### src/rtl/apb_write_sequencer.sv
// apb_write_sequencer: APB master writing payload_0, payload_1 and data_size (addr 0,1,2) per command
module apb_write_sequencer #(
  parameter int DATA_W   = 8,
  parameter int ADDR_W   = 2,
  parameter int MAX_WAIT = 15
) (
  input  logic              pclk,
  input  logic              preset,
  input  logic              cmd_valid,
  output logic              cmd_ready,
  input  logic [DATA_W-1:0] cmd_payload_0,
  input  logic [DATA_W-1:0] cmd_payload_1,
  input  logic [4:0]        cmd_size,
  output logic              psel,
  output logic              penable,
  output logic              pwrite,
  output logic [ADDR_W-1:0] paddr,
  output logic [DATA_W-1:0] pwdata,
  input  logic              pready,
  input  logic              pslverr,
  output logic              done,
  output logic [1:0]        status,
  output logic [1:0]        err_idx
);
  localparam int WAIT_W = MAX_WAIT > 0 ? $clog2(MAX_WAIT + 1) : 1;
  localparam logic [1:0] ST_OK = 2'd0, ST_SLVERR = 2'd1, ST_TIMEOUT = 2'd2;
  typedef enum logic [1:0] {IDLE, SETUP, ACCESS} state_t;
  state_t state_q, state_d;
  logic [1:0] idx_q, idx_d, idx_n, status_q, status_d, err_q, err_d;
  logic [WAIT_W-1:0] wait_q, wait_d;
  logic [DATA_W-1:0] op1_q, op1_d, pwdata_q, pwdata_d;
  logic [4:0] size_q, size_d;
  logic [ADDR_W-1:0] paddr_q, paddr_d;
  logic psel_q, psel_d, penable_q, penable_d, done_q, done_d, timeout;
  assign cmd_ready = state_q == IDLE;
  assign idx_n = idx_q + 2'd1;
  assign timeout = MAX_WAIT != 0 && wait_q == WAIT_W'(MAX_WAIT);
  always_comb begin
    state_d   = state_q;
    idx_d     = idx_q;
    wait_d    = wait_q;
    op1_d     = op1_q;
    size_d    = size_q;
    psel_d    = psel_q;
    penable_d = penable_q;
    paddr_d   = paddr_q;
    pwdata_d  = pwdata_q;
    done_d    = 1'b0;
    status_d  = status_q;
    err_d     = err_q;
    case (state_q)
      IDLE: if (cmd_valid) begin
        state_d  = SETUP;
        idx_d    = 2'd0;
        wait_d   = '0;
        op1_d    = cmd_payload_1;
        size_d   = cmd_size;
        psel_d   = 1'b1;
        paddr_d  = '0;
        pwdata_d = cmd_payload_0;
      end
      SETUP: begin
        state_d   = ACCESS;
        penable_d = 1'b1;
      end
      default: if (!pready && !timeout) begin
        wait_d = wait_q + 1'b1;
      end else if (pready && !pslverr && idx_q != 2'd2) begin
        state_d   = SETUP;
        idx_d     = idx_n;
        wait_d    = '0;
        penable_d = 1'b0;
        paddr_d   = ADDR_W'(idx_n);
        pwdata_d  = idx_n == 2'd1 ? op1_q : DATA_W'(size_q);
      end else begin
        // Finish or abort: bus goes idle and the outcome is reported for one cycle
        state_d   = IDLE;
        psel_d    = 1'b0;
        penable_d = 1'b0;
        paddr_d   = '0;
        pwdata_d  = '0;
        done_d    = 1'b1;
        status_d  = !pready ? ST_TIMEOUT : pslverr ? ST_SLVERR : ST_OK;
        err_d     = pready && !pslverr ? 2'd0 : idx_q;
      end
    endcase
  end
  always_ff @(posedge pclk) begin
    if (preset) begin
      state_q   <= IDLE;
      idx_q     <= '0;
      wait_q    <= '0;
      op1_q     <= '0;
      size_q    <= '0;
      psel_q    <= 1'b0;
      penable_q <= 1'b0;
      paddr_q   <= '0;
      pwdata_q  <= '0;
      done_q    <= 1'b0;
      status_q  <= '0;
      err_q     <= '0;
    end else begin
      state_q   <= state_d;
      idx_q     <= idx_d;
      wait_q    <= wait_d;
      op1_q     <= op1_d;
      size_q    <= size_d;
      psel_q    <= psel_d;
      penable_q <= penable_d;
      paddr_q   <= paddr_d;
      pwdata_q  <= pwdata_d;
      done_q    <= done_d;
      status_q  <= status_d;
      err_q     <= err_d;
    end
  end
  assign psel    = psel_q;
  assign penable = penable_q;
  assign pwrite  = psel_q;
  assign paddr   = paddr_q;
  assign pwdata  = pwdata_q;
  assign done    = done_q;
  assign status  = status_q;
  assign err_idx = err_q;
endmodule
### config.mk
export PLATFORM = asap7
export DESIGN_NAME = apb_write_sequencer
export DESIGN_NICKNAME = d
export VERILOG_FILES = /design/src/rtl/apb_write_sequencer.sv
export SDC_FILE = /design/constraint.sdc
export NUM_CORES = 1
export LEC_CHECK = 0
export ABC_AREA = 1
export BUFFER_PORTS_ARGS = -buffer_cell BUFx4_ASAP7_75t_R
export CORE_MARGIN = 1
export CORE_UTILIZATION = 47
export CORNER = TC
export DETAILED_ROUTE_END_ITERATION = 7
export GPL_ROUTABILITY_DRIVEN = 0
export PLACE_DENSITY_LB_ADDON = 0.3
export SLEW_MARGIN = 10
export SYNTH_ARGS = -nofsm -noshare
export SYNTH_HDL_FRONTEND = slang
export SYNTH_SLANG_ARGS = --single-unit
### constraint.sdc
# times in ps, capacitances in fF
create_clock -name pclk -period 410 [get_ports pclk]
set_clock_uncertainty 5 [all_clocks]
set_input_delay 82 -clock pclk [delete_from_list [all_inputs] [get_ports pclk]]
set_output_delay 82 -clock pclk [all_outputs]
set_load 0.5 [all_outputs]
Word-level counts from Yosys, hierarchy flattened
Index checks and enable logic that the tools add are counted.
- add/sub/neg operators: 2
- multipliers: 0
- divide/modulo/power cells: 0
- magnitude comparators: 0
- equal/unequal tests: 9
- shifts and indexed selects: 0
- muxes and demuxes: 30
- bitwise operators: 5
- reduce and logical (&&, ||, !) cells: 19
- operators with widths (cell ; number):
    $mux 8 ; 4
    $mux 2 ; 9
    $pmux 8 s2 ; 1
    $mux 4 ; 3
    $pmux 2 s2 ; 3
    $reduce_and 3->1 ; 3
    $ne 2x2->1 const B ; 4
    $pmux 4 s2 ; 1
    $reduce_and 4->1 ; 2
    $mux 1 ; 7
    $reduce_and 2->1 ; 3
    $not 1->1 ; 5
    $add 4x1->4 const B ; 1
    $eq 2x1->1 const B ; 2
    $eq 4x4->1 const B ; 1
    $pmux 1 s2 ; 2
    $reduce_or 4->1 ; 1
    $logic_and 1x1->1 ; 3
    $logic_not 1->1 ; 3
    $ne 3x2->1 const B ; 1
    $reduce_bool 3->1 ; 1
    $add 2x1->2 const B ; 1
    $logic_not 2->1 ; 1
    $ne 2x1->1 const B ; 1
    2 further kinds ; 2
- bits in registers: 38
- latch bits: 0
- RAM bits: 0
- ROM bits: 0
- bits of input ports: 26
- output and inout bits: 19
- logic and storage cells: 77
- memories kept: 0

Logic depth before layout (Yosys ltp)
Gate-level depths: netlist of run 1.
- depth in word-level cells: 6
- mapped depth: 8
- mapped depth without buffers: 7

Least setup slack after synthesis of run 1
Ideal clock, no wire load.
- path type: reg2reg
- from: register wait_q[1]
- to: register pwdata_q[5] (netlist: pwdata[5])
- library setup time: 20.9 ps
- arrival time: 233.9 ps
- required time: 384.1 ps
- setup slack: 150.2 ps
- cell stages (with the launch flop): 7
- buffers on the path: 1
- period minus slack after synthesis: 259.8 ps
- cells stage by stage: DFFHQNx1 NOR2x2 AOI21x1 OAI21x1 BUFx6f OAI21x1 AOI21x1
- word-level cells in the longest chain between the ends: 5
- RTL lines (element ; RTL line ; RTL):
    start: declaration ; 30 ; logic [WAIT_W-1:0] wait_q, wait_d;
    start signal: assignment ; 105 ; wait_q <= wait_d;
    $eq 4x4->1 ; 37 ; assign timeout = MAX_WAIT != 0 && wait_q == WAIT_W'(MAX_WAIT);
    $logic_not 1->1 ; 66 ; default: if (!pready && !timeout) begin
    $logic_and 1x1->1 ; 66 ;
    $ne 2x2->1 (no line) ; - ;
    $reduce_and 3->1 (no line) ; - ;
    end signal: assignment ; 111 ; pwdata_q <= pwdata_d;
    end: declaration ; 31 ; logic [DATA_W-1:0] op1_q, op1_d, pwdata_q, pwdata_d;
No other way between the ends.
A chain may end at the register's enable or synchronous reset.

Final worst setup path of run 1
- from: register state_q[1]
- to: output cmd_ready
- word-level cells in the longest chain between the ends: 1
- RTL lines (element ; RTL line ; RTL):
    start: declaration ; 28 ; state_t state_q, state_d;
    start signal: assignment ; 103 ; state_q <= state_d;
    $logic_not 2->1 ; 35 ; assign cmd_ready = state_q == IDLE;
    end: declaration ; 10 ; output logic cmd_ready,
No other way between the ends.

==> results of run 1 <==
[worst max-delay path: cells and delay by family (launching register included)]
family,cells,cell delay [ps]
and+or+nand+nor,1,42
DFF,1,90
buffers and inverters,3,75
[how the worst min path moves through the flow]
stage / start / slack [ps] / cells past startpoint / to
after CTS: cmd_payload_1[4] / 47 / 2 / op1_q[4]
after global placement: status[1] / 48 / 1 / status[1]
after detailed placement: status[1] / 49 / 1 / status[1]
after global routing: cmd_payload_1[0] / 43 / 2 / op1_q[0]
after floorplan: status[1] / 46 / 1 / status[1]
final: status[1] / 47 / 1 / status[1]
[power by group]
part           switching, W  leakage [nW]   total, W  internal, W
registers        0.00000598          8.51   0.000130     0.000124
logic             0.0000395          20.3  0.0000761    0.0000365
clock network     0.0000354         0.853  0.0000648    0.0000294
[per-layer routing]
metal	GRT usage (%)	vias up	share of wire, %
M1	-	827	-
M2	14.5	948	42
M3	11.2	90	44
M4	2.78	31	7.8
M5	2.37	0	5.0
M6	0	0	0
M7	0	-	0
[cell usage in the layout, fill, tap and decap left out]
cell type	Yosys	layout
BUFx4	0	44
INVx1	41	41
DFFHQNx1	38	38
NAND2x1	30	30
AOI21x1	22	22
NOR2x1	21	21
OA21x2	19	19
OAI21x1	15	15
OA211x2	8	8
AND3x1	8	8
BUFx2	8	6
AO21x1	5	5
AND2x2	4	4
BUFx3	0	4
NOR2x2	2	2
INVx2	2	2
AOI211x1	2	2
OR4x1	2	2
NAND2x2	1	1
AND4x1	1	1
XOR2x2	1	1
BUFx10	0	1
BUFx4f	0	1
[cell type report]
| class | count | share of cell area [%] |
|---|---|---|
| tap | 56 | 4.72 |
| inverter | 43 | 5.52 |
| timing repair buffer | 48 | 14.0 |
| clock buffer | 8 | 2.19 |
| multi-input combinational | 141 | 41.6 |
| sequential | 38 | 32.0 |
[state kept, by name, indices dropped and copies added, names as in the netlist]
signal / cells
size_q: 5
op1_q: 8
status: 2
psel: 1
idx_q: 2
pwdata: 8
penable: 1
wait_q: 4
paddr: 2
done: 1
state_q: 2
err_idx: 2
[through the flow]
| stage | instance area [µm²] | instances | setup slack [ps] |
|---|---|---|---|
| 4_1_cts | 34.6 | 334 | 59.7 |
| 3_5_place_dp | 33.9 | 326 | 103 |
| 6_report | 34.6 | 334 | 60.0 |
| 3_3_place_gp | 33.9 | 326 | 104 |
| 2_1_floorplan | 28.3 | 232 | 150 |
| 5_1_grt | 34.6 | 334 | 49.7 |
[cells by family after synthesis]
logic type | after synthesis | share of synthesized area (%)
DFF | 38 | 39.2
buffers and inverters | 53 | 9.86
AOI/OAI and AO/OA | 71 | 28.2
xor gates and xnor gates | 1 | 0.568
and+or+nand+nor | 69 | 22.1
==> run metrics, run 1 <==
overall routing resource usage 6.29%; period utilization 85.4%; FF-to-FF setup slack 111 ps; Die Ht 9.75 µm; WL per Instance 1.38 µm; VDD IR max 1.62 mV; M3 WL 205 µm; DR pass1 iterations 3; Synth top area share 39.2%; pin slew with the least headroom to its limit 146 ps; WP data required 323 ps; Final Hold Slack 47.2 ps; # fillers 315; Main synth FF type DFFHQNx1; Die Footprint 95.1 µm²; flip-flop and latch area 11.1 µm²; layout cell share with drive strength beyond 1 33.5%; total power draw 0.000271 W; count leader, synth INVx1; largest net degree at the start of global routing 23; DRT Wirelength 462 µm; Clock Path Buffers 2; DR vias 1896; Max-Cap Viols 0; CORE AREA 58.4 µm²; WS Path Type reg2out; Post-Syn Instances 232; # port buffers 44; Post-synth top cells INVx1 (41), DFFHQNx1 (38), NAND2x1 (30); final hold viol count 0; startpoint types flip-flop; CTS tree done; minimum clock period 350 ps; worst path cell trace NAND2x2, INVx1, BUFx3, BUFx4; P per Cell Area 7820 nW/µm²; io pins 45; YS warnings 1; drt drc 0; sequential share of the synthesized area 39.2%; WL M4 36 µm; area leader, netlist DFFHQNx1; DRT M2 WL 196 µm; fin util 59.3%; Setup crit end kind primary output; Fin Setup TNS 0 ps; peak fanout along the critical path 9; Sink Count 38; Hold Crit Class reg2reg; Std-Cell Rows 28; Setup Buffers After CTS 0; H-tree Lvls 2; hold_buf cts 0; final max-slew violation count 0; Area contributors post-synth DFFHQNx1 (39%), NAND2x1 (9.3%), AOI21x1 (9.1%); multi-input logic area 14.4 µm²; hpwl dp 369 µm; Initial Utilization 48.4%; diode count 0; ys async rst share 0%; Yosys cell types 20; CP max stage delay 90 ps; Critical-path top delay cell DFFHQNx1; run status finished, final reports clean; CTS Buf Count 5; Reg-to-Reg Start state_q[1]; Slew HR 54.4%; first-pass GRT wire length 780 µm; Worst Setup SP state_q[1]; Mapped Nets 258; R2R depth 8; flops & latches, synth 38; Via-to-Cell Ratio 5.68; DRT iter0 DRCs 4; PostCTS Resize Cnt 0; Antenna Violating Nets Remaining 0; Die Wd 9.75 µm; reg-to-reg endpoint paddr[0]; CP Capture Point cmd_ready; leakage 29.6 nW; clock latency on the worst-skew pair 53 ps; Netlist Area Pre-Place 28.3 µm²; Root Buffer BUFx2; vias in the first global route 1789; Syn-to-layout area delta 22.5%; fmax 2860 MHz; RSZ-0062 raised after global routing false; CTS clk-pin slew, worst paths 36 ps; Final Net Count 303; grt ovf 0; Finish-stage setup viols 0; mean post-synth cell area 0.122 µm²; critical path arrival 263 ps
No activity file was read; power rests on OpenSTA's default activity.
==> run 2, diff against run 1 <==
--- a/config.mk
+++ b/config.mk
@@ -12,7 +12,7 @@
 export CORNER = TC
 export DETAILED_ROUTE_END_ITERATION = 7
 export GPL_ROUTABILITY_DRIVEN = 0
-export PLACE_DENSITY_LB_ADDON = 0.3
+export PLACE_DENSITY = 0.71
 export SLEW_MARGIN = 10
 export SYNTH_ARGS = -nofsm -noshare
 export SYNTH_HDL_FRONTEND = slang
==> run metrics, run 2 (same netlist as run 1, synthesis figures left out) <==
DR vias 1929 (was 1896); non-filler instance count after layout 334 (unchanged); WP data required 323 ps (about the same); Finish-stage setup viols 0 (unchanged); PostCTS Resize Cnt 0 (unchanged); hpwl dp 370 µm (was 369 µm); # fillers 330 (was 315); Slew HR 70.6% (was 54.4%); Root Buffer BUFx2 (unchanged); commonest non-fill, non-tap cell in the layout BUFx4 (unchanged); pin slew with the least headroom to its limit 94.2 ps (was 146 ps); first-pass GRT wire length 782 µm (was 780 µm); most frequent cells in the layout BUFx4 (44), INVx1 (41), DFFHQNx1 (38) (unchanged); DR pass1 iterations 2 (was 3); Final Hold Slack 47.1 ps (was 47.2 ps); clock latency on the worst-skew pair 53 ps (about the same); Antenna Violating Nets Remaining 0 (unchanged); DRT iter0 DRCs 31 (was 4); reg-to-reg endpoint pwdata[7] (was paddr[0]); Syn-to-layout area delta 23.8% (was 22.5%); startpoint types flip-flop (unchanged); Worst Setup SP state_q[1] (unchanged); Setup crit end kind primary output (unchanged); drt drc 0 (unchanged); Hold Crit Class reg2reg (unchanged); placed cells 326 (unchanged); diode count 0 (unchanged); DRT Wirelength 463 µm (was 462 µm); CTS tree done (unchanged); Initial Utilization 48.4% (unchanged); hold_buf cts 0 (unchanged); DP Worst Slack 117 ps (was 103 ps); WS Path Type reg2out (unchanged); overall routing resource usage 6.30% (was 6.29%); largest net degree at the start of global routing 23 (unchanged); Max-Cap Viols 0 (unchanged); grt ovf 0 (unchanged); Die Wd 9.75 µm (unchanged); WL per Instance 1.39 µm (was 1.38 µm); hold_sp status[1] (unchanged); final hold viol count 0 (unchanged); Std-Cell Rows 28 (unchanged); Reg-to-Reg Start state_q[1] (unchanged); CORE AREA 58.4 µm² (unchanged); Sink Count 38 (unchanged); RSZ-0062 raised after global routing false (unchanged); Final Net Count 303 (unchanged); P per Cell Area 8400 nW/µm² (was 7820 nW/µm²); Setup WS post-layout 59.7 ps (was 60.0 ps); run status finished, final reports clean (unchanged); critical path arrival 263 ps (about the same); Clock Path Buffers 2 (unchanged); Fin Setup TNS 0 ps (unchanged); Via-to-Cell Ratio 5.78 (was 5.68); # port buffers 44 (unchanged); Die Ht 9.75 µm (unchanged); Hold Path Depth 1 (unchanged); VDD IR max 2.07 mV (was 1.62 mV); leakage 30.3 nW (was 29.6 nW); Die Footprint 95.1 µm² (unchanged); CTS Buf Count 5 (unchanged); period utilization 85.4% (about the same); vias in the first global route 1836 (was 1789); CTS clk-pin slew, worst paths 35 ps (was 36 ps); final max-slew violation count 0 (unchanged); minimum clock period 350 ps (about the same); H-tree Lvls 2 (unchanged); Setup Buffers After CTS 0 (unchanged); R2R depth 7 (was 8); io pins 45 (unchanged); peak fanout along the critical path 9 (unchanged); layout cell share with drive strength beyond 1 33.5% (unchanged); fmax 2850 MHz (was 2860 MHz); FF-to-FF setup slack 120 ps (was 111 ps); Hold Path Sink status[1] (unchanged)
[run 2: changes by cell type in the layout (fill, tap and decap cells not counted)]
cell / previous run / this run
BUFx2: 6 / 5
BUFx24: 0 / 1
[run 2: stage by stage]
stage | util (%) | total power [W] | cell area [µm²]
after global routing | 59.9 | 0.000303 | 35.0
after global placement | 58.0 | 0.000211 | 33.9
final | 59.9 | 0.000294 | 35.0
after detailed placement | 58.0 | 0.000211 | 33.9
after floorplan | - | 0.000191 | 28.3
after CTS | 59.9 | 0.000296 | 35.0
[run 2: worst max path at each step]
stage          slack [ps]        end
2_1_floorplan         150  pwdata[5]
3_3_place_gp          121  pwdata[4]
3_5_place_dp          117  pwdata[1]
4_1_cts                58  cmd_ready
5_1_grt                47  cmd_ready
6_report               60  cmd_ready
[run 2: power by group]
| group | leakage, nW | switching [W] | internal (W) |
|---|---|---|---|
| clock | 1.50 | 0.0000369 | 0.0000511 |
| combinational | 20.3 | 0.0000396 | 0.0000365 |
| sequential | 8.51 | 0.00000601 | 0.000124 |
| total | 30.3 | 0.0000826 | 0.000211 |
[run 2: cell type report]
class,count,area (µm²),share of cell area [%]
Clock buffer,8,1.12,3.21
Inverter,43,1.91,5.46
Multi-Input combinational cell,141,14.4,41.1
Sequential cell,38,11.1,31.7
Tap cell,56,1.63,4.67
Timing Repair Buffer,48,4.84,13.8
[run 2: routing by layer]
layer	vias up	GRT usage (%)	wire length, µm
M1	827	-	-
M2	987	14.4	204
M3	84	11.1	201
M4	31	2.61	33
M5	0	2.81	23
M6	0	0	0
M7	-	0	0
[run 2: worst max-delay path: stages, from the launching register on]
cell and delay, ps:
DFFHQNx1 90, NAND2x2 43, INVx1 14, BUFx3 30, BUFx4 31
==> run 3, diff against run 2 <==
--- a/config.mk
+++ b/config.mk
@@ -12,6 +12,7 @@
 export CORNER = TC
 export DETAILED_ROUTE_END_ITERATION = 7
 export GPL_ROUTABILITY_DRIVEN = 0
+export GPL_TIMING_DRIVEN = 0
 export PLACE_DENSITY = 0.71
 export SLEW_MARGIN = 10
 export SYNTH_ARGS = -nofsm -noshare
==> run metrics, run 3 (same netlist as run 1, synthesis figures left out) <==
minimum clock period 344 ps (was 350 ps); Sink Count 38 (unchanged); Syn-to-layout area delta 23.9% (was 23.8%); Hold Crit Class in2reg (was reg2reg); critical path arrival 257 ps (was 263 ps); H-tree Lvls 2 (unchanged); most frequent cells in the layout BUFx4 (44), INVx1 (41), DFFHQNx1 (38) (unchanged); VDD IR max 1.52 mV (was 2.07 mV); Top Usage Layer GRT M2 (unchanged); Root Buffer BUFx2 (unchanged); Reg-to-Reg Start wait_q[1] (was state_q[1]); final hold viol count 0 (unchanged); Clock Path Buffers 2 (unchanged); largest net degree at the start of global routing 13 (was 23); layout cell share with drive strength beyond 1 34.9% (was 33.5%); Hold Path Sink op1_q[1] (was status[1]); M3 WL 202 µm (was 201 µm); Setup Buffers After CTS 0 (unchanged); io pins 45 (unchanged); Finish-stage setup viols 0 (unchanged); PostCTS Resize Cnt 0 (unchanged); WL per Instance 1.39 µm (about the same); commonest non-fill, non-tap cell in the layout BUFx4 (unchanged); startpoint types flip-flop (unchanged); multi-input logic area 14.4 µm² (unchanged); hold_sp cmd_payload_1[1] (was status[1]); hold_buf cts 0 (unchanged); Final Net Count 309 (was 303); final max-slew violation count 0 (unchanged); M3 Usage GRT 10.9% (was 11.1%); DRT iter0 DRCs 26 (was 31); # fillers 330 (unchanged); hpwl dp 381 µm (was 370 µm); DRT M2 WL 210 µm (was 204 µm); Initial Utilization 48.4% (unchanged); P per Cell Area 7550 nW/µm² (was 8400 nW/µm²); Final Cell Area 35.0 µm² (about the same); pin slew with the least headroom to its limit 112 ps (was 94.2 ps); grt ovf 0 (unchanged); # port buffers 44 (unchanged); DR vias 1925 (was 1929); vias in the first global route 1829 (was 1836); CTS tree done (unchanged); DP Worst Slack 113 ps (was 117 ps); Via-to-Cell Ratio 5.66 (was 5.78); fmax 2910 MHz (was 2850 MHz); DRT Wirelength 473 µm (was 463 µm); overall routing resource usage 6.51% (was 6.30%); M2 GRT Util 15.1% (was 14.4%); DR pass1 iterations 2 (unchanged); grt M4 use 2.78% (was 2.61%); DP Area 34.4 µm² (was 33.9 µm²); Slew HR 65.0% (was 70.6%); CORE AREA 58.4 µm² (unchanged); Die Wd 9.75 µm (unchanged); R2R depth 6 (was 7); CTS clk-pin slew, worst paths 37 ps (was 35 ps); WP data required 323 ps (about the same); Fin Setup TNS 0 ps (unchanged); total power draw 0.000264 W (was 0.000294 W); RSZ-0062 raised after global routing false (unchanged); drt drc 0 (unchanged); period utilization 83.9% (was 85.4%); Die Footprint 95.1 µm² (unchanged); FF-to-FF setup slack 129 ps (was 120 ps); Max-Cap Viols 0 (unchanged); leakage 30.2 nW (was 30.3 nW); WS Path Type reg2out (unchanged); Die Ht 9.75 µm (unchanged); clock latency on the worst-skew pair 53 ps (about the same); Std-Cell Rows 28 (unchanged); first-pass GRT wire length 794 µm (was 782 µm); Antenna Violating Nets Remaining 0 (unchanged); run status finished, final reports clean (unchanged); flip-flop and latch area 11.1 µm² (unchanged); WL M4 29 µm (was 33 µm); Hold Path Depth 2 (was 1); peak fanout along the critical path 9 (unchanged); reg-to-reg endpoint pwdata[5] (was pwdata[7]); diode count 0 (unchanged); Setup WS post-layout 65.9 ps (was 59.7 ps); CTS Buf Count 5 (unchanged); Setup crit end kind primary output (unchanged)
## run 3: how the worst max path moves through the flow
stage	to	slack, ps	cells after the start	from
3_3_place_gp	pwdata[5]	112	6	pready
4_1_cts	cmd_ready	64	4	state_q[1]
3_5_place_dp	pwdata[5]	113	6	pready
5_1_grt	cmd_ready	53	4	state_q[1]
2_1_floorplan	pwdata[5]	150	6	wait_q[1]
6_report	cmd_ready	66	4	state_q[1]
## run 3: per-stage QoR
| step | hold WS, ps | utilization [%] | cells |
|---|---|---|---|
| after detailed placement | 48.2 | 58.9 | 332 |
| after global routing | 39.7 | 60.0 | 340 |
| after global placement | 48.0 | 58.9 | 332 |
| after floorplan | 46.4 | - | 232 |
| final | 46.0 | 60.0 | 340 |
| after CTS | 45.2 | 60.0 | 340 |
## run 3: worst max-delay path: stages (launching register included)
cell and delay (ps):
DFFHQNx1 58, BUFx6f 26, NAND2x2 24, INVx1 47, BUFx4 46
## run 3: cell type report
cell class	instances	area share, %
buffer	10	2.50
clock buffer	6	1.37
clock inverter	2	0.416
inverter	43	5.46
multi-input combinational	141	41.1
sequential	38	31.7
tap	56	4.66
timing repair buffer	44	12.8
## run 3: report_power, final
group | leakage [nW] | switching, W | total, W | internal, W
Combinational | 21.1 | 0.0000413 | 0.0000790 | 0.0000377
Clock | 0.631 | 0.0000380 | 0.0000569 | 0.0000189
Sequential | 8.51 | 0.00000482 | 0.000128 | 0.000124
## run 3: layer usage
metal / part of all wire (%) / up-vias
M1: - / 839
M2: 44 / 984
M3: 43 / 72
M4: 6.1 / 30
M5: 6.1 / 0
M6: 0 / 0
M7: 0 / -
